Note: the PDK is modified. The flow below ran on IHP SG13G2 with a modified .lib file, in which the cells' delays, pin capacitances and power were randomly rescaled. The results are therefore not those of the original IHP SG13G2. The other PDK files (.lef, .gds, wire RC) are unchanged.

$ cat config.mk
export PLATFORM = ihp-sg13g2
export DESIGN_NAME = mem_access_unit
export DESIGN_NICKNAME = d
export VERILOG_FILES = /design/src/rtl/mem_access_unit.sv
export SDC_FILE = /design/constraint.sdc
export NUM_CORES = 1
export LEC_CHECK = 0
export ABC_AREA = 0
export BUFFER_PORTS_ARGS = -buffer_cell sg13g2_buf_1
export CAP_MARGIN = 0
export CORE_MARGIN = 20
export CORE_UTILIZATION = 49
export CTS_BUF_LIST = sg13g2_buf_16
export DETAILED_ROUTE_END_ITERATION = 10
export LIB_FILES = /design/modified/sg13g2_stdcell_typ_1p20V_25C.lib
export PLACE_DENSITY = 0.79
export SYNTH_ARGS = -nofsm -noshare
export SYNTH_HDL_FRONTEND = slang
export SYNTH_SLANG_ARGS = --single-unit
export TNS_END_PERCENT = 50
$ cat constraint.sdc
create_clock -name clock -period 2.5 [get_ports clock]
set_clock_uncertainty 0.15 [all_clocks]
set_input_delay 0.25 -clock clock [delete_from_list [all_inputs] [get_ports clock]]
set_output_delay 0.25 -clock clock [all_outputs]
set_load 0.01 [all_outputs]
$ cat src/rtl/mem_access_unit.sv
// -----------------------------------------------------------------------------
// mem_access_unit
//
// Memory-stage bus engine. Takes a decoded load/store (direction, store size,
// load funct3, byte address, LSB-aligned store data), checks alignment, builds
// byte enables and lane-replicated write data, runs one req/ack transaction on
// the data-memory port, and returns sign/zero-extended load data. The pipeline
// is stalled for as long as a transaction is in flight.
//
// Ports
//   clock, reset      rising-edge clock, asynchronous active-high reset
//   valid_in          memory op present (sampled only while idle)
//   rw                0 = read, 1 = write
//   store_sel         00 = W, 01 = H, 10 = B, 11 = W
//   load_funct3       LB/LH/LW/LBU/LHU; unknown encodings behave as LW
//   addr, wdata       byte address and LSB-aligned store data
//   mem_req/we/addr/be/wdata   data-memory request (held stable until ack)
//   mem_ack, mem_rdata         one-cycle completion and read word
//   stall             high whenever a transaction is in progress
//   done              one-cycle completion pulse
//   load_data         extended load result, held until the next load completes
//   misaligned        one-cycle pulse for a rejected misaligned access
//   bus_err           one-cycle pulse when the ack timeout expires
//
// TIMEOUT is the number of bus cycles allowed without an ack; 0 disables it.
// -----------------------------------------------------------------------------
module mem_access_unit #(
  parameter int TIMEOUT = 16
) (
  input  logic        clock,
  input  logic        reset,
  input  logic        valid_in,
  input  logic        rw,
  input  logic [1:0]  store_sel,
  input  logic [2:0]  load_funct3,
  input  logic [31:0] addr,
  input  logic [31:0] wdata,
  output logic        mem_req,
  output logic        mem_we,
  output logic [31:0] mem_addr,
  output logic [3:0]  mem_be,
  output logic [31:0] mem_wdata,
  input  logic        mem_ack,
  input  logic [31:0] mem_rdata,
  output logic        stall,
  output logic        done,
  output logic [31:0] load_data,
  output logic        misaligned,
  output logic        bus_err
);

  typedef enum logic [1:0] {
    S_IDLE = 2'd0,
    S_BUS  = 2'd1,
    S_DONE = 2'd2
  } state_e;

  typedef enum logic [1:0] {
    SZ_B = 2'd0,
    SZ_H = 2'd1,
    SZ_W = 2'd2
  } size_e;

  // Counter only needs to reach TIMEOUT-1; keep at least one bit so the
  // design still elaborates with the timeout disabled.
  localparam int            CW   = (TIMEOUT > 1) ? $clog2(TIMEOUT) : 1;
  localparam logic [CW-1:0] LAST = CW'(TIMEOUT - 1);

  // ---------------------------------------------------------------------------
  // State and registered outputs
  // ---------------------------------------------------------------------------
  state_e        state_q, state_d;
  logic          mem_req_q, mem_req_d;
  logic          mem_we_q, mem_we_d;
  logic [31:0]   mem_addr_q, mem_addr_d;
  logic [3:0]    mem_be_q, mem_be_d;
  logic [31:0]   mem_wdata_q, mem_wdata_d;
  logic [31:0]   load_data_q, load_data_d;
  logic          misaligned_q, misaligned_d;
  logic          bus_err_q, bus_err_d;
  logic [CW-1:0] cnt_q, cnt_d;
  // Byte offset and funct3 of the op in flight, needed to pick and extend
  // the returned lane.
  logic [1:0]    addr_lo_q, addr_lo_d;
  logic [2:0]    funct3_q, funct3_d;

  // ---------------------------------------------------------------------------
  // Request decode (from the live inputs, used only when accepting in IDLE)
  // ---------------------------------------------------------------------------
  size_e       size_in;
  logic        aligned_in;
  logic [3:0]  be_in;
  logic [31:0] wdata_in;

  always_comb begin
    // NOTE: every combinational output gets a default before any branch, so
    // no path leaves a signal unassigned and no latch is inferred.
    size_in    = SZ_W;
    aligned_in = 1'b1;
    be_in      = 4'b1111;
    wdata_in   = wdata;

    if (rw) begin
      unique case (store_sel)
        2'b01:   size_in = SZ_H;
        2'b10:   size_in = SZ_B;
        default: size_in = SZ_W;
      endcase
    end else begin
      unique case (load_funct3[1:0])
        2'b00:   size_in = SZ_B;
        2'b01:   size_in = SZ_H;
        default: size_in = SZ_W;
      endcase
    end

    unique case (size_in)
      SZ_B: begin
        aligned_in = 1'b1;
        be_in      = 4'b0001 << addr[1:0];
        wdata_in   = {4{wdata[7:0]}};
      end
      SZ_H: begin
        aligned_in = ~addr[0];
        be_in      = addr[1] ? 4'b1100 : 4'b0011;
        wdata_in   = {2{wdata[15:0]}};
      end
      default: begin
        aligned_in = (addr[1:0] == 2'b00);
        be_in      = 4'b1111;
        wdata_in   = wdata;
      end
    endcase
  end

  // ---------------------------------------------------------------------------
  // Load lane selection and extension (from the latched op)
  // ---------------------------------------------------------------------------
  logic [7:0]  byte_lane;
  logic [15:0] half_lane;
  logic [31:0] load_ext;

  always_comb begin
    byte_lane = mem_rdata[7:0];
    half_lane = addr_lo_q[1] ? mem_rdata[31:16] : mem_rdata[15:0];
    load_ext  = mem_rdata;

    unique case (addr_lo_q)
      2'd0: byte_lane = mem_rdata[7:0];
      2'd1: byte_lane = mem_rdata[15:8];
      2'd2: byte_lane = mem_rdata[23:16];
      default: byte_lane = mem_rdata[31:24];
    endcase

    // funct3[2] distinguishes the unsigned forms (LBU/LHU).
    unique case (funct3_q)
      3'b000:  load_ext = {{24{byte_lane[7]}}, byte_lane};
      3'b001:  load_ext = {{16{half_lane[15]}}, half_lane};
      3'b100:  load_ext = {24'd0, byte_lane};
      3'b101:  load_ext = {16'd0, half_lane};
      default: load_ext = mem_rdata;
    endcase
  end

  // ---------------------------------------------------------------------------
  // Next-state / next-output logic
  // ---------------------------------------------------------------------------
  always_comb begin
    state_d      = state_q;
    mem_req_d    = mem_req_q;
    mem_we_d     = mem_we_q;
    mem_addr_d   = mem_addr_q;
    mem_be_d     = mem_be_q;
    mem_wdata_d  = mem_wdata_q;
    load_data_d  = load_data_q;
    cnt_d        = cnt_q;
    addr_lo_d    = addr_lo_q;
    funct3_d     = funct3_q;
    misaligned_d = 1'b0;
    bus_err_d    = 1'b0;

    unique case (state_q)
      S_IDLE: begin
        if (valid_in) begin
          if (!aligned_in) begin
            // Rejected outright: no bus traffic, stay idle.
            misaligned_d = 1'b1;
          end else begin
            mem_req_d   = 1'b1;
            mem_we_d    = rw;
            mem_addr_d  = {addr[31:2], 2'b00};
            mem_be_d    = be_in;
            mem_wdata_d = wdata_in;
            addr_lo_d   = addr[1:0];
            funct3_d    = load_funct3;
            cnt_d       = '0;
            state_d     = S_BUS;
          end
        end
      end

      S_BUS: begin
        // An ack on the last allowed cycle is checked first, so it wins
        // over the timeout.
        if (mem_ack) begin
          mem_req_d = 1'b0;
          if (!mem_we_q) begin
            load_data_d = load_ext;
          end
          state_d = S_DONE;
        end else if ((TIMEOUT != 0) && (cnt_q == LAST)) begin
          mem_req_d = 1'b0;
          bus_err_d = 1'b1;
          state_d   = S_IDLE;
        end else begin
          cnt_d = cnt_q + CW'(1);
        end
      end

      S_DONE: begin
        state_d = S_IDLE;
      end

      default: begin
        state_d   = S_IDLE;
        mem_req_d = 1'b0;
      end
    endcase
  end

  // ---------------------------------------------------------------------------
  // Registers
  // ---------------------------------------------------------------------------
  // NOTE: sequential state uses non-blocking assignments so every flop samples
  // the pre-edge value of the others, independent of statement order.
  always_ff @(posedge clock or posedge reset) begin
    if (reset) begin
      state_q      <= S_IDLE;
      mem_req_q    <= 1'b0;
      mem_we_q     <= 1'b0;
      mem_addr_q   <= '0;
      mem_be_q     <= '0;
      mem_wdata_q  <= '0;
      load_data_q  <= '0;
      misaligned_q <= 1'b0;
      bus_err_q    <= 1'b0;
      cnt_q        <= '0;
      addr_lo_q    <= '0;
      funct3_q     <= '0;
    end else begin
      state_q      <= state_d;
      mem_req_q    <= mem_req_d;
      mem_we_q     <= mem_we_d;
      mem_addr_q   <= mem_addr_d;
      mem_be_q     <= mem_be_d;
      mem_wdata_q  <= mem_wdata_d;
      load_data_q  <= load_data_d;
      misaligned_q <= misaligned_d;
      bus_err_q    <= bus_err_d;
      cnt_q        <= cnt_d;
      addr_lo_q    <= addr_lo_d;
      funct3_q     <= funct3_d;
    end
  end

  // ---------------------------------------------------------------------------
  // Outputs
  // ---------------------------------------------------------------------------
  assign mem_req    = mem_req_q;
  assign mem_we     = mem_we_q;
  assign mem_addr   = mem_addr_q;
  assign mem_be     = mem_be_q;
  assign mem_wdata  = mem_wdata_q;
  assign load_data  = load_data_q;
  assign misaligned = misaligned_q;
  assign bus_err    = bus_err_q;
  // Both decoded straight from state so they vanish together with it on reset.
  assign stall      = (state_q != S_IDLE);
  assign done       = (state_q == S_DONE);

endmodule
$ cat ihp-sg13g2_excerpts/config.mk
# Some lines of ihp-sg13g2/config.mk
# A value set with ?= is a default, which the design's own settings replace.
export DONT_USE_CELLS += \
sg13g2_lgcp_1 \
sg13g2_sighold \
sg13g2_slgcp_1 \
sg13g2_dfrbp_2
export IO_PLACER_V ?= Metal2
export IO_PLACER_H ?= Metal3
export CORE_MARGIN ?= 17.5
export PLACE_DENSITY ?= 0.65
export MIN_ROUTING_LAYER    ?= Metal2
export MAX_ROUTING_LAYER    ?= Metal5
$ cat ihp-sg13g2_excerpts/tech.lef
# Some lines of ihp-sg13g2/lef/sg13g2_tech.lef
LAYER Metal2
  TYPE ROUTING ;
  DIRECTION VERTICAL ;
  PITCH 0.48 ;
  WIDTH 0.20 ;
END Metal2
LAYER Metal3
  TYPE ROUTING ;
  DIRECTION HORIZONTAL ;
  PITCH 0.42 ;
  WIDTH 0.20 ;
END Metal3
LAYER Metal4
  TYPE ROUTING ;
  DIRECTION VERTICAL ;
  PITCH 0.48 ;
  WIDTH 0.20 ;
END Metal4
LAYER Metal5
  TYPE ROUTING ;
  DIRECTION HORIZONTAL ;
  PITCH 0.42 ;
  WIDTH 0.20 ;
END Metal5
# Some lines of ihp-sg13g2/lef/sg13g2_stdcell.lef
SITE CoreSite
  CLASS CORE ;
  SIZE 0.48 BY 3.78 ;
END CoreSite
$ cat ihp-sg13g2_excerpts/setRC.tcl
# Some lines of ihp-sg13g2/setRC.tcl
# kohm/um and pF/um, for estimates until the routed wires are extracted.
set_layer_rc -layer Metal2 -resistance 2.53519E-03 -capacitance 1.69121E-04
set_layer_rc -layer Metal3 -resistance 1.54329E-03 -capacitance 1.82832E-04
set_layer_rc -layer Metal4 -resistance 6.31424E-04 -capacitance 1.66454E-04
set_layer_rc -layer Metal5 -resistance 6.84051E-04 -capacitance 8.57431E-05
set_wire_rc -signal -resistance 2.07259E-03 -capacitance 1.73072E-04
set_wire_rc -clock -resistance 2.48603E-03 -capacitance 1.44812E-04
$ cat ihp-sg13g2_excerpts/modified/cells.lib
/* Modified .lib (not the original IHP SG13G2 values) */
/* Excerpt of the modified library that the flow read. It holds, for a selection of cell families,
   the type with the most total area after synthesis (run 1). Some cells of the worst setup path
   after layout (run 1) are included. Delay tables are given for some arcs of that path, cut to the
   rows and columns near its slews and loads. Where several tables fit an arc's edges, the slowest
   sets its delay; tables that set no delay on this path are left out. The other tables are samples,
   cut to their first index points. Everything else is left out. */
/* /design/modified/sg13g2_stdcell_typ_1p20V_25C.lib (modified) */
library (sg13g2_stdcell_typ_1p20V_25C) {
  delay_model : table_lookup;
  capacitive_load_unit (1,pf);
  leakage_power_unit : "1pW";
  time_unit : "1ns";
  voltage_unit : "1V";
  input_threshold_pct_fall : 50;
  input_threshold_pct_rise : 50;
  nom_voltage : 1.2;
  output_threshold_pct_fall : 50;
  output_threshold_pct_rise : 50;
  slew_lower_threshold_pct_fall : 20;
  slew_lower_threshold_pct_rise : 20;
  slew_upper_threshold_pct_fall : 80;
  slew_upper_threshold_pct_rise : 80;
  power_lut_template (POWER_7x7ds1) {
    variable_1 : input_transition_time;
    variable_2 : total_output_net_capacitance;
  }
  lu_table_template (TIMING_DELAY_7x7ds1) {
    variable_1 : input_net_transition;
    variable_2 : total_output_net_capacitance;
  }
  power_lut_template (passive_POWER_7x1ds1) {
    variable_1 : input_transition_time;
  }
  cell (sg13g2_a221oi_1) {
    area : 14.5152;
    pin (Y) {
      direction : "output";
      function : "!((A1*A2)+(B1*B2)+C1)";
      timing () {
        related_pin : "B2";
        timing_sense : negative_unate;
        timing_type : combinational;
        when : "(A1 * !A2 * B1 * !C1)";
        cell_rise (TIMING_DELAY_7x7ds1) {
          index_1 ("0.0186, 0.0966");
          index_2 ("0.001, 0.0234");
          values ( \
            "0.0772819, 0.220968", \
            "0.0981122, 0.243065" \
          );
        }
      }
    }
    pin (A1) {
      direction : "input";
      capacitance : 0.00373785;
    }
    pin (A2) {
      direction : "input";
      capacitance : 0.00378311;
    }
    pin (B1) {
      direction : "input";
      capacitance : 0.00368491;
    }
    pin (B2) {
      direction : "input";
      capacitance : 0.00380594;
    }
    pin (C1) {
      direction : "input";
      capacitance : 0.00359843;
    }
  }
  cell (sg13g2_a22oi_1) {
    area : 10.8486;
    cell_leakage_power : 176.359;
    pin (Y) {
      direction : "output";
      function : "!((A1*A2)+(B1*B2))";
      internal_power () {
        related_pin : "B2";
        rise_power (POWER_7x7ds1) {
          index_1 ("0.0186, 0.0966, 0.174");
          index_2 ("0.001, 0.0234");
          values ( \
            "0.00183103, 0.00200393", \
            "0.00164366, 0.00184393", \
            "0.00168074, 0.0018302" \
          );
        }
      }
    }
    pin (A1) {
      direction : "input";
      capacitance : 0.00391055;
    }
    pin (A2) {
      direction : "input";
      capacitance : 0.00390057;
    }
    pin (B1) {
      direction : "input";
      capacitance : 0.00382772;
    }
    pin (B2) {
      direction : "input";
      capacitance : 0.00379939;
    }
  }
  cell (sg13g2_and2_1) {
    area : 9.072;
    cell_leakage_power : 165.132;
    pin (X) {
      direction : "output";
      function : "(A*B)";
      timing () {
        related_pin : "B";
        timing_sense : positive_unate;
        timing_type : combinational;
        cell_fall (TIMING_DELAY_7x7ds1) {
          index_1 ("0.0186, 0.0966");
          index_2 ("0.001, 0.0234");
          values ( \
            "0.0491558, 0.094372", \
            "0.0778927, 0.124014" \
          );
        }
      }
    }
    pin (A) {
      direction : "input";
      capacitance : 0.00310192;
    }
    pin (B) {
      direction : "input";
      capacitance : 0.00309407;
    }
  }
  cell (sg13g2_buf_1) {
    area : 7.2576;
    pin (X) {
      direction : "output";
      function : "A";
      timing () {
        related_pin : "A";
        timing_sense : positive_unate;
        timing_type : combinational;
        cell_rise (TIMING_DELAY_7x7ds1) {
          index_1 ("0.0186, 0.0966, 0.174, 0.3294");
          index_2 ("0.0234, 0.039, 0.0648");
          values ( \
            "0.0599638, 0.0826233, 0.120026", \
            "0.0775986, 0.100295, 0.137639", \
            "0.0888051, 0.111458, 0.148865", \
            "0.105406, 0.128017, 0.165254" \
          );
        }
        cell_fall (TIMING_DELAY_7x7ds1) {
          index_1 ("0.0186, 0.0966, 0.174");
          index_2 ("0.001, 0.0234, 0.039, 0.0648");
          values ( \
            "0.0274031, 0.0561033, 0.0742425, 0.104087", \
            "0.0444503, 0.0739107, 0.0920842, 0.121953", \
            "0.0548189, 0.0850013, 0.103231, 0.13318" \
          );
        }
      }
    }
    pin (A) {
      direction : "input";
      capacitance : 0.00230866;
    }
  }
  cell (sg13g2_buf_8) {
    area : 23.5872;
    cell_leakage_power : 581.86;
    pin (X) {
      direction : "output";
      function : "A";
    }
    pin (A) {
      direction : "input";
      capacitance : 0.0087371;
    }
  }
  cell (sg13g2_dfrbpq_1) {
    area : 48.9888;
    cell_leakage_power : 714.722;
    pin (Q) {
      direction : "output";
      function : "IQ";
      timing () {
        related_pin : "CLK";
        timing_sense : non_unate;
        timing_type : rising_edge;
        cell_rise (TIMING_DELAY_7x7ds1) {
          index_1 ("0.0186, 0.0966");
          index_2 ("0.001, 0.0234, 0.039");
          values ( \
            "0.0875347, 0.124071, 0.148328", \
            "0.108574, 0.145433, 0.169755" \
          );
        }
      }
    }
    pin (CLK) {
      direction : "input";
      capacitance : 0.00288047;
      internal_power () {
        rise_power (passive_POWER_7x1ds1) {
          index_1 ("0.0186, 0.0966, 0.174");
          values ( \
            "0.00850604, 0.00820859, 0.00822891" \
          );
        }
      }
    }
    pin (D) {
      direction : "input";
      capacitance : 0.0014764;
    }
    pin (RESET_B) {
      direction : "input";
      capacitance : 0.00529013;
    }
    ff (IQ,IQN) {
      clear : "RESET_B'";
      clocked_on : "CLK";
      next_state : "D";
    }
  }
  cell (sg13g2_inv_1) {
    area : 5.4432;
    cell_leakage_power : 65.5233;
    pin (Y) {
      direction : "output";
      function : "!(A)";
      timing () {
        related_pin : "A";
        timing_sense : negative_unate;
        timing_type : combinational;
        cell_rise (TIMING_DELAY_7x7ds1) {
          index_1 ("0.0186, 0.0966, 0.174");
          index_2 ("0.001, 0.0234, 0.039");
          values ( \
            "0.0121332, 0.0500892, 0.0756008", \
            "0.0235017, 0.0751536, 0.101682", \
            "0.029181, 0.0950077, 0.12463" \
          );
        }
      }
    }
    pin (A) {
      direction : "input";
      capacitance : 0.00312552;
    }
  }
  cell (sg13g2_mux2_1) {
    area : 18.144;
    cell_leakage_power : 327.631;
    pin (X) {
      direction : "output";
      function : "(!S*A0)+(S*A1)";
      timing () {
        related_pin : "S";
        timing_sense : negative_unate;
        timing_type : combinational;
        when : "(A0 * !A1)";
        cell_fall (TIMING_DELAY_7x7ds1) {
          index_1 ("0.0966, 0.174");
          index_2 ("0.001, 0.0234");
          values ( \
            "0.103195, 0.142798", \
            "0.11596, 0.155492" \
          );
        }
      }
      internal_power () {
        related_pin : "S";
        rise_power (POWER_7x7ds1) {
          index_1 ("0.0186, 0.0966, 0.174");
          index_2 ("0.001, 0.0234");
          values ( \
            "0.00653527, 0.00680931", \
            "0.00646951, 0.00672965", \
            "0.00644705, 0.00665621" \
          );
        }
      }
    }
    pin (A0) {
      direction : "input";
      capacitance : 0.00325324;
    }
    pin (A1) {
      direction : "input";
      capacitance : 0.00337499;
    }
    pin (S) {
      direction : "input";
      capacitance : 0.00590886;
    }
  }
  cell (sg13g2_nand2_1) {
    area : 7.2576;
    cell_leakage_power : 116.994;
    pin (Y) {
      direction : "output";
      function : "!(A*B)";
      timing () {
        related_pin : "A";
        timing_sense : negative_unate;
        timing_type : combinational;
        cell_rise (TIMING_DELAY_7x7ds1) {
          index_1 ("0.0186, 0.0966, 0.174");
          index_2 ("0.001, 0.0234");
          values ( \
            "0.0124949, 0.0477732", \
            "0.0240381, 0.0712321", \
            "0.0297986, 0.0898194" \
          );
        }
      }
    }
    pin (A) {
      direction : "input";
      capacitance : 0.00277049;
    }
    pin (B) {
      direction : "input";
      capacitance : 0.002859;
    }
  }
  cell (sg13g2_nor2_1) {
    area : 7.2576;
    pin (Y) {
      direction : "output";
      function : "!(A+B)";
      timing () {
        related_pin : "B";
        timing_sense : negative_unate;
        timing_type : combinational;
        cell_fall (TIMING_DELAY_7x7ds1) {
          index_1 ("0.174, 0.3294");
          index_2 ("0.001, 0.0234");
          values ( \
            "0.0354533, 0.100202", \
            "0.044765, 0.133613" \
          );
        }
      }
    }
    pin (A) {
      direction : "input";
      capacitance : 0.00273661;
    }
    pin (B) {
      direction : "input";
      capacitance : 0.00262715;
    }
  }
  cell (sg13g2_nor2b_1) {
    area : 9.072;
    cell_leakage_power : 165.428;
    pin (Y) {
      direction : "output";
      function : "!(A+!B_N)";
    }
    pin (A) {
      direction : "input";
      capacitance : 0.00263113;
    }
    pin (B_N) {
      direction : "input";
      capacitance : 0.00203934;
    }
  }
  cell (sg13g2_nor3_2) {
    area : 16.3296;
    pin (Y) {
      direction : "output";
      function : "!(A+B+C)";
      timing () {
        related_pin : "B";
        timing_sense : negative_unate;
        timing_type : combinational;
        cell_rise (TIMING_DELAY_7x7ds1) {
          index_1 ("0.0186, 0.0966");
          index_2 ("0.001, 0.0468");
          values ( \
            "0.0420534, 0.175107", \
            "0.0580083, 0.194017" \
          );
        }
      }
    }
    pin (A) {
      direction : "input";
      capacitance : 0.00518372;
    }
    pin (B) {
      direction : "input";
      capacitance : 0.00517662;
    }
    pin (C) {
      direction : "input";
      capacitance : 0.00501466;
    }
  }
  cell (sg13g2_o21ai_1) {
    area : 9.072;
    cell_leakage_power : 163.366;
    pin (Y) {
      direction : "output";
      function : "!((A1+A2)*B1)";
      timing () {
        related_pin : "A1";
        timing_sense : negative_unate;
        timing_type : combinational;
        cell_rise (TIMING_DELAY_7x7ds1) {
          index_1 ("0.0186, 0.0966, 0.174");
          index_2 ("0.001, 0.0234, 0.039");
          values ( \
            "0.0380997, 0.127467, 0.188661", \
            "0.0543485, 0.145938, 0.207293", \
            "0.0649139, 0.161746, 0.223325" \
          );
        }
      }
    }
    pin (A1) {
      direction : "input";
      capacitance : 0.00431558;
    }
    pin (A2) {
      direction : "input";
      capacitance : 0.00427597;
    }
    pin (B1) {
      direction : "input";
      capacitance : 0.00410833;
    }
  }
  cell (sg13g2_or3_1) {
    area : 12.7008;
    cell_leakage_power : 151.185;
    pin (X) {
      direction : "output";
      function : "(A+B+C)";
      timing () {
        related_pin : "A";
        timing_sense : positive_unate;
        timing_type : combinational;
        cell_rise (TIMING_DELAY_7x7ds1) {
          index_1 ("0.0186, 0.0966, 0.174");
          index_2 ("0.001, 0.0234");
          values ( \
            "0.0438984, 0.089894", \
            "0.0717006, 0.117964", \
            "0.0906025, 0.137609" \
          );
        }
      }
    }
    pin (A) {
      direction : "input";
      capacitance : 0.00290554;
    }
    pin (B) {
      direction : "input";
      capacitance : 0.00283095;
    }
    pin (C) {
      direction : "input";
      capacitance : 0.00269145;
    }
  }
  cell (sg13g2_tielo) {
    area : 7.2576;
    cell_leakage_power : 52.6417;
    pin (L_LO) {
      direction : "output";
      function : "0";
    }
  }
  cell (sg13g2_xnor2_1) {
    area : 14.5152;
    cell_leakage_power : 214.244;
    pin (Y) {
      direction : "output";
      function : "!(A^B)";
      timing () {
        related_pin : "A";
        timing_sense : non_unate;
        timing_type : combinational;
        cell_rise (TIMING_DELAY_7x7ds1) {
          index_1 ("0.0186, 0.0966, 0.174");
          index_2 ("0.001, 0.0234");
          values ( \
            "0.0353575, 0.12117", \
            "0.0532596, 0.142079", \
            "0.0643807, 0.160139" \
          );
        }
      }
    }
    pin (A) {
      direction : "input";
      capacitance : 0.00685858;
    }
    pin (B) {
      direction : "input";
      capacitance : 0.00620774;
    }
  }
}
(results with the modified .lib)
# Cells and area after synthesis (run 1), for the excerpt's cell types
[synth_cells_by_type]
columns = ["cell_type", "n", "total_area_um2"]
rows = [
  ["dfrbpq_1", 113, 5535.7],
  ["mux2_1", 89, 1614.8],
  ["a22oi_1", 37, 401.4],
  ["o21ai_1", 40, 362.9],
  ["inv_1", 37, 201.4],
  ["nand2_1", 27, 196.0],
  ["buf_8", 7, 165.1],
  ["buf_1", 22, 159.7],
  ["nor2b_1", 14, 127.0],
  ["a221oi_1", 5, 72.6],
  ["nor2_1", 10, 72.6],
  ["or3_1", 4, 50.8],
  ["nor3_2", 2, 32.7],
  ["and2_1", 3, 27.2],
  ["xnor2_1", 1, 14.5],
  ["tielo", 1, 7.3],
  ["other types (14)", 75, 827.4],
  ["total", 487, 9868.9],
]

# Worst setup path after layout (run 1), arc by arc
# Extracted parasitics: loads include the wires, and delays are computed at the effective capacitance, not at the whole load.
[layout_path_start]
path_kind = "input to register"
input_arrival_ns = 0.2500
[layout_arcs]
columns = ["cell_type", "arc", "edge_in_out", "wire_delay_in_ns", "input_slew_ns", "output_load_pF", "arc_delay_ns"]
rows = [
  ["buf_1", "A -> X", "fall -> fall", 0.0000, 0.0001, 0.0370, 0.0672],
  ["and2_1", "B -> X", "fall -> fall", 0.0009, 0.0622, 0.0044, 0.0722],
  ["a221oi_1", "B2 -> Y", "fall -> rise", 0.0000, 0.0204, 0.0168, 0.1787],
  ["nor2_1", "B -> Y", "rise -> fall", 0.0002, 0.1912, 0.0059, 0.0512],
  ["nor3_2", "B -> Y", "fall -> rise", 0.0000, 0.0353, 0.0407, 0.1609],
  ["buf_1", "A -> X", "rise -> rise", 0.0008, 0.1820, 0.0323, 0.1021],
  ["buf_1", "A -> X", "rise -> rise", 0.0009, 0.0718, 0.0490, 0.1088],
  ["buf_1", "A -> X", "rise -> rise", 0.0003, 0.1063, 0.0578, 0.1281],
  ["mux2_1", "S -> X", "rise -> fall", 0.0012, 0.1247, 0.0031, 0.1115],
]
[layout_path_end]
t_arrival_ns = 1.2350
t_required_ns = 2.4122
slack_ns = 1.1772

(results with the modified .lib)
==> run metrics, run 1 <==
status complete, but fails checks; failing checks negative hold slack, max-fanout violations; post-cts sizing count 0; setup TNS 0 ps; min cycle time layout between 1000 and 1500 ps; area of the multi-input gates roughly 3700 um^2; min-delay worst type register to register; fin cells roughly 800; total wire length roughly 24 mm; Clock Tree Buf Depth 3; post-route cell area about 14000 um^2; max-fanout violation count 1; GP Congestion a little over 0.6; Critical Path End Type register; Power Density 602 nW/um^2; Vias 4682; reg-to-reg critical path startpoint state_q[0]; drt pass-1 iters 4; Final Net Count 870; hold buffers post-CTS 0; Distinct cells, synth 30; final hold vios 1; synthesis warning total 1; count leader, synth dfrbpq_1; DP Wirelength 18.9 mm; synth cell count leaders dfrbpq_1 (113), mux2_1 (89), o21ai_1 (40); DRC errors left 0; initial antenna violation count 0; dominant synthesized flop cell dfrbpq_1; proportion of layout cells with a drive suffix above 1 0.0669; Gate Count Post-Synth 487; Total Power 8.23 mW; Setup CP Type primary input to register; CTS buffer count 49; antenna cells 0; Yosys top cell area share 0.561; WHS Endpoint load_data[2]; P_leak about 480 nW; hold_ws -0.819 ps; post-CTS setup buffer count 0; CTS tree done; fin worst setup slack between 1000 and 1500 ps; post-synthesis compound-gate area fraction 0.108; max-slew violations 0; Simple-Gate Fraction of Synth Area 0.0993; worst relative slew slack 0.898; H-Tree Depth 5; Die Ht approximately 180 um; Die X approximately 180 um; Iter 0 DRT Violations slightly above 300; mux contribution to synthesized area 0.167; Yosys reg bits 113; XOR/XNOR Fraction of Synth Area 0.00147; Startpoint Class primary input; Fmax 756 MHz; Reg area 5540 um^2; post-route antenna net violation count 0; critical path fanouts, max 8; die area 33100 um^2; worst path required time about 2400 ps; Placed Cells incl. Taps 713; top cell type by total area after synthesis dfrbpq_1; CTS root buffer buf_16; Area growth, synth to finish 38.5%; IO Port Bufs about 210; final setup violation count 0; WL Metal3 11.6 mm; std cell rows 36; hold path start load_data[2]; first-pass GRT wire length 36.5 mm; post-synthesis sequential area ratio 0.561; worst r2r dst mem_addr[11]; Layout Utilization 0.710; largest net degree at the start of global routing 17; core area roughly 19000 um^2; worst-case reg-to-reg path depth 7; Max Cap Viol 0; worst-case vdd ir drop about 8.6 mV; Reg2Reg Setup Slack between 1000 and 1500 ps; Slew @ Worst Pin 257 ps; Worst Hold Path Cells 2; Clock Sinks approximately 110; vias per inst approximately 6; Initial Util 0.512; clock latency on the worst-skew pair ~140 ps; post-synthesis cell area around 10000 um^2; post-route clock period utilization 0.529; wire length on Metal2 11.7 mm; vias in the first global route 5080; Clk pin slew, worst setup/hold paths about 10 ps; largest family of logic cells by synthesized area multiplexers; tap cells 0; filler cell count approximately 800; cell area after placement 11400 um^2; signal arrival time at the worst endpoint 1240 ps; top area cells in the synthesized netlist dfrbpq_1 (56%), mux2_1 (16%), a22oi_1 (4.1%); Congestion Overflow GR 0; RSZ-0062 raised after global routing false; Post-Place Worst Slack around 1000 ps; io pins ~210; Routed Metal4 length ~660 um; Syn Area/Cell between 20 and 25 um^2; routed len/inst 30.9 um; GRT Util Overall 0.0967
cell type report:
class                      instances  share of cell area
multi-input combinational        299               0.272
timing repair buffer             261               0.139
tie                                2             0.00106
clock inverter                    15             0.00597
inverter                          38              0.0153
clock buffer                      49               0.163
sequential                       113               0.405
cells in the final DEF (no fill, tap or decap), drive strengths merged, types with 14 or more instances in the layout:
master  synthesis  routed
dfrbpq        113     113
a22oi          37      37
nand3          15      15
inv            38      53
nor2b          14      14
buf            36     310
nand2          27      27
mux2           89      89
nand2b         14      14
o21ai          40      40
kinds of logic (layout without fill, tap and decap cells):
logic type	after synthesis	count (layout)
flip-flops	113	113
multiplexers	90	90
other	1	2
buffers and inverters	74	363
AND/OR/NAND/NOR	106	106
XOR/XNOR	1	1
AO/OA/AOI/OAI	102	102
worst max-delay path: stages:
cell and delay [ps]:
buf_1 70, and2_1 70, a221oi_1 180, nor2_1 50, nor3_2 160, buf_1 100, buf_1 110, buf_1 130
mux2_1 110
registers in the layout (all words and copies together), names as in the netlist:
name	cells
misaligned	1
mem_addr	30
mem_wdata	32
mem_be	4
state_q	2
funct3_q	3
load_data	32
mem_we	1
cnt_q	4
mem_req	1
addr_lo_q	2
bus_err	1
power breakdown:
group | switching (mW) | internal, mW
sequential | 0.363 | 2.78
combinational | 1.05 | 0.666
clock | 0.919 | 2.46
total | 2.33 | 5.90
worst max path at each step:
stage               startpoint           end  slack (ps)
floorplan                reset  addr_lo_q[0]         880
global placement            rw  mem_addr[13]        1100
detailed placement          rw  mem_addr[11]        1050
CTS                         rw  mem_addr[11]        1190
global route                rw  mem_addr[11]        1090
finish                      rw  mem_addr[11]        1180
per-layer routing:
metal | global-route usage | up-vias | share of wire
Metal5 | 0 | - | 0
Metal4 | 0.00162 | 0 | 0.027
Metal3 | 0.166 | 127 | 0.48
Metal2 | 0.226 | 2187 | 0.49
Metal1 | - | 2368 | -
Note: power is estimated with default switching activity, not from simulation.
==> inputs of run 2 (changes only) <==
--- a/config.mk
+++ b/config.mk
@@ -9,11 +9,11 @@
 export BUFFER_PORTS_ARGS = -buffer_cell sg13g2_buf_1
 export CAP_MARGIN = 0
 export CORE_MARGIN = 20
-export CORE_UTILIZATION = 49
+export CORE_UTILIZATION = 46
 export CTS_BUF_LIST = sg13g2_buf_16
 export DETAILED_ROUTE_END_ITERATION = 10
 export LIB_FILES = /design/modified/sg13g2_stdcell_typ_1p20V_25C.lib
-export PLACE_DENSITY = 0.79
+export PLACE_DENSITY = 0.78
 export SYNTH_ARGS = -nofsm -noshare
 export SYNTH_HDL_FRONTEND = slang
 export SYNTH_SLANG_ARGS = --single-unit
==> constraint.sdc (replaced) <==
create_clock -name clock -period 1.1 [get_ports clock]
set_clock_uncertainty 0.15 [all_clocks]
set_input_delay 0.11 -clock clock [delete_from_list [all_inputs] [get_ports clock]]
set_output_delay 0.11 -clock clock [all_outputs]
set_load 0.01 [all_outputs]
(results with the modified .lib)
==> run metrics, run 2 (same netlist as run 1, synthesis figures left out) <==
Post-Place Worst Slack a little over 60 ps; CTS root buffer buf_16; filler cell count about 800; Power Density around 1200 nW/um^2; CTS buffer count between 40 and 50; Iter 0 DRT Violations 482; Area growth, synth to finish 55.4%; min-delay worst type primary input to register; status complete, but fails checks; crit path max-delay cell type dlygate4sd3_1; failing checks max-fanout violations; final setup violation count 0; Die X approximately 190 um; Final Net Count around 970; commonest non-fill, non-tap cells in the layout buf_1 (257), dfrbpq_1 (113), dlygate4sd3_1 (93); max-slew violations 0; area of the multi-input gates 3720 um^2; cell family with most CP delay buffers and inverters; worst path required time 1020 ps; max-fanout violation count 1; Vias 5475; std cell rows 38; Slew @ Worst Pin ~160 ps; Startpoint Class primary input; Clock Tree Buf Depth 3; Die Ht roughly 190 um; Setup CP Type primary input to register; delay of the slowest cell on the worst path approximately 190 ps; total wire length 29.2 mm; GP Congestion a little over 0.6; min cycle time layout between 1000 and 1500 ps; DP Wirelength 19.6 mm; setup TNS 0 ps; clock latency on the worst-skew pair about 130 ps; signal arrival time at the worst endpoint 970 ps; worst-path cell chain dlygate4sd3_1, buf_1, nor2b_1, a221oi_1, buf_2, nor2_1, nor3_2, buf_8, buf_2, buf_1, mux2_1; Clk pin slew, worst setup/hold paths about 10 ps; Congestion Overflow GR 0; worst relative slew slack 0.937; first-pass GRT wire length 43.3 mm; antenna cells 0; hold_ws around 6.3 ps; Clock Sinks 113; leading cell type in the layout, fill and taps excluded buf_1; IO Port Bufs approximately 210; fin cells approximately 900; initial antenna violation count 0; GRT Util Overall 0.113; Max Cap Viol 0; drt pass-1 iters 4; core area between 20000 and 25000 um^2; proportion of layout cells with a drive suffix above 1 0.0762; Critical Path End Type register; CP bufs+invs 6; post-route clock period utilization 0.957; post-route antenna net violation count 0; DRC errors left 0; largest net degree at the start of global routing 17; critical path fanouts, max 8; fin worst setup slack ~47 ps; routed len/inst around 33 um; P_leak ~520 nW; Reg area approximately 5500 um^2; io pins 212; H-Tree Depth 5; Layout Utilization 0.732; die area 34800 um^2; Fmax ~950 MHz; vias per inst about 6.2; tap cells 0; worst-case vdd ir drop 17.8 mV; vias in the first global route 5546; Initial Util 0.471; final hold vios 0; CTS tree done; Placed Cells incl. Taps between 700 and 800
==> run 2: cell types whose count changed in the layout (fill, tap and decap cells not counted), moves of 2 or more <==
cell,delta
dlygate4sd3_1,+93
buf_2,+6
buf_8,+2
buf_4,+5
buf_1,-4
==> run 2: final timing paths <==
kind	from	cells past startpoint	slack (ps)	endpoint
max in group asynchronous	reset	6	330	load_data[26]
min	mem_rdata[13]	3	6	load_data[13]
max	addr[1]	11	50	mem_wdata[16]
min in group asynchronous	reset	3	180	mem_addr[15]
max reg2reg	state_q[0]	7	160	load_data[19]
min reg2reg	load_data[6]	2	6	load_data[6]
==> run 2: repair_timing <==
action | CTS | global route
resized for setup | 0 | 3
setup buffers | 0 | 1
setup endpoints to repair | 0 | 48
hold endpoints to repair | 92 | 0
hold buffers | 93 | 0
==> run 2: power breakdown <==
part | switching [mW] | internal, mW
sequential | 0.912 | 6.31
clock | 2.11 | 5.59
combinational | 2.53 | 1.72
==> run 2: per-stage QoR <==
stage               power, mW  area [um^2]
floorplan                9.25         9880
global placement         10.9        11500
detailed placement       11.1        11500
CTS                      19.1        15300
global route             20.0        15300
finish                   19.2        15300
==> run 2: per-layer routing <==
metal   share of wire  track usage  up-vias  wire length (um)
Metal5         0.0038            0        -               110
Metal4          0.051      0.00405       16              1480
Metal3           0.42        0.167      264             12400
Metal2           0.52        0.295     2611             15300
Metal1              -            -     2584                 -
==> run 2: final cells by class <==
class / count / share of cell area
flip-flops and latches: 113 / 0.361
multi-input cells: 299 / 0.242
repair buffers: 363 / 0.232
clock buffers: 49 / 0.145
inverters: 38 / 0.0137
clock inverters: 15 / 0.00532
tie cells: 2 / 0.000946
==> run 2: worst reg2reg max path, stage delays in order (launching register included) <==
cell	delay (ps)
dfrbpq_1	140
nor2b_1	160
and2_1	100
nor2b_1	60
buf_1	100
buf_1	80
nand3_1	50
nand3b_1	30
==> inputs of run 3 (changes only) <==
--- a/config.mk
+++ b/config.mk
@@ -9,11 +9,11 @@
 export BUFFER_PORTS_ARGS = -buffer_cell sg13g2_buf_1
 export CAP_MARGIN = 0
 export CORE_MARGIN = 20
-export CORE_UTILIZATION = 46
+export CORE_UTILIZATION = 49
 export CTS_BUF_LIST = sg13g2_buf_16
 export DETAILED_ROUTE_END_ITERATION = 10
 export LIB_FILES = /design/modified/sg13g2_stdcell_typ_1p20V_25C.lib
-export PLACE_DENSITY = 0.78
+export PLACE_DENSITY = 0.79
 export SYNTH_ARGS = -nofsm -noshare
 export SYNTH_HDL_FRONTEND = slang
 export SYNTH_SLANG_ARGS = --single-unit
==> constraint.sdc (replaced) <==
create_clock -name clock -period 1.3 [get_ports clock]
set_clock_uncertainty 0.15 [all_clocks]
set_input_delay 0.13 -clock clock [delete_from_list [all_inputs] [get_ports clock]]
set_output_delay 0.13 -clock clock [all_outputs]
set_load 0.01 [all_outputs]
(results with the modified .lib)
==> run metrics, run 3 (same netlist as run 1, synthesis figures left out) <==
status complete, but fails checks; failing checks max-fanout violations; Final Net Count ~940; post-route antenna net violation count 0; min cycle time layout roughly 1200 ps; IO Port Bufs 209; GRT Util Overall 0.109; worst path required time about 1200 ps; Die Ht roughly 180 um; vias per inst 6.11; CTS root buffer buf_16; leading cell type in the layout, fill and taps excluded buf_1; Congestion Overflow GR 0; H-Tree Depth 5; min-delay worst type register to register; largest net degree at the start of global routing 17; Clock Tree Buf Depth 3; DRC errors left 0; tap cells 0; Slew @ Worst Pin 268 ps; hold buffers post-CTS 63; GP Congestion between 0.6 and 0.7; Area growth, synth to finish 50.0%; antenna cells 0; hold path start load_data[3]; worst-case reg-to-reg path depth 8; Initial Util 0.512; commonest non-fill, non-tap cells in the layout buf_1 (267), dfrbpq_1 (113), mux2_1 (89); critical path fanouts, max 8; setup TNS 0 ps; CTS tree done; initial antenna violation count 0; Clk pin slew, worst setup/hold paths ~10 ps; vias in the first global route between 5000 and 6000; routed len/inst 31.9 um; worst-case vdd ir drop roughly 22 mV; cell area after placement about 11000 um^2; post-route clock period utilization 0.927; fin cells 850; std cell rows 36; P_leak 441 nW; hold_ws 2.05 ps; worst relative slew slack 0.893; Layout Utilization 0.768; max-fanout violation count 1; post-CTS setup buffer count 0; final hold vios 0; total wire length between 20 and 30 mm; Die X 182 um; Fmax 830 MHz; Reg2Reg Setup Slack approximately 260 ps; final setup violation count 0; Vias around 5200; Worst Hold Path Cells 2; max-slew violations 0; reg-to-reg critical path startpoint state_q[0]; WHS Endpoint load_data[3]; Setup CP Type primary input to register; first-pass GRT wire length roughly 40 mm; CTS buffer count just under 50; Max Cap Viol 0; Power Density ~1100 nW/um^2; Placed Cells incl. Taps approximately 720; post-route cell area between 10000 and 15000 um^2; post-cts sizing count 0; proportion of layout cells with a drive suffix above 1 0.0647; io pins approximately 210; Startpoint Class primary input; die area about 33000 um^2; signal arrival time at the worst endpoint roughly 1100 ps; worst r2r dst load_data[21]; core area ~19000 um^2; RSZ-0062 raised after global routing false; Critical Path End Type register; clock latency on the worst-skew pair approximately 130 ps; drt pass-1 iters 4; Iter 0 DRT Violations ~280; DP Wirelength ~20 mm; Clock Sinks approximately 110
[run 3: power breakdown]
group / switching, mW / internal, mW
Combinational: 2.08 / 1.38
Clock: 1.79 / 4.73
Sequential: 0.753 / 5.34
[run 3: final cells by class]
cell class / count / area (um^2)
inverter: 38 / 210
sequential: 113 / 5540
tie: 2 / 14.5
clock buffer: 49 / 2220
clock inverter: 15 / 81.6
timing repair buffer: 334 / 3020
multi-input combinational: 299 / 3710
fill: 711 / 4470
[run 3: worst max path at each step]
stage          startpoint       endpoint  slack [ps]  cells after the start
3_5_place_dp           rw    mem_addr[3]         170                      9
3_3_place_gp           rw    mem_addr[3]         200                      9
6_report               rw  mem_wdata[13]         100                     10
5_1_grt                rw  mem_wdata[13]          40                     10
4_1_cts                rw   mem_wdata[7]         110                     10
2_1_floorplan       reset   addr_lo_q[0]         350                      1
[run 3: worst max-delay path, cell delays in order]
cell and delay, ps:
dlygate4sd3_1 190, buf_1 70, and2_1 70, a221oi_1 180
nor2_1 50, nor3_2 70, buf_1 60, buf_4 70
buf_1 120, mux2_1 120
[run 3: metrics by stage]
stage,worst slack [ps],power (mW)
2_1_floorplan,352,7.82
6_report,95.4,16.1
3_5_place_dp,168,9.36
4_1_cts,114,16.1
3_3_place_gp,203,9.20
5_1_grt,36.4,16.8
[run 3: per-layer routing]
metal / global-route usage / part of all wire / routed length [um]
Metal2: 0.278 / 0.52 / 14000
Metal4: 0.00122 / 0.037 / 990
Metal5: 0 / 0 / 0
Metal3: 0.170 / 0.45 / 12100
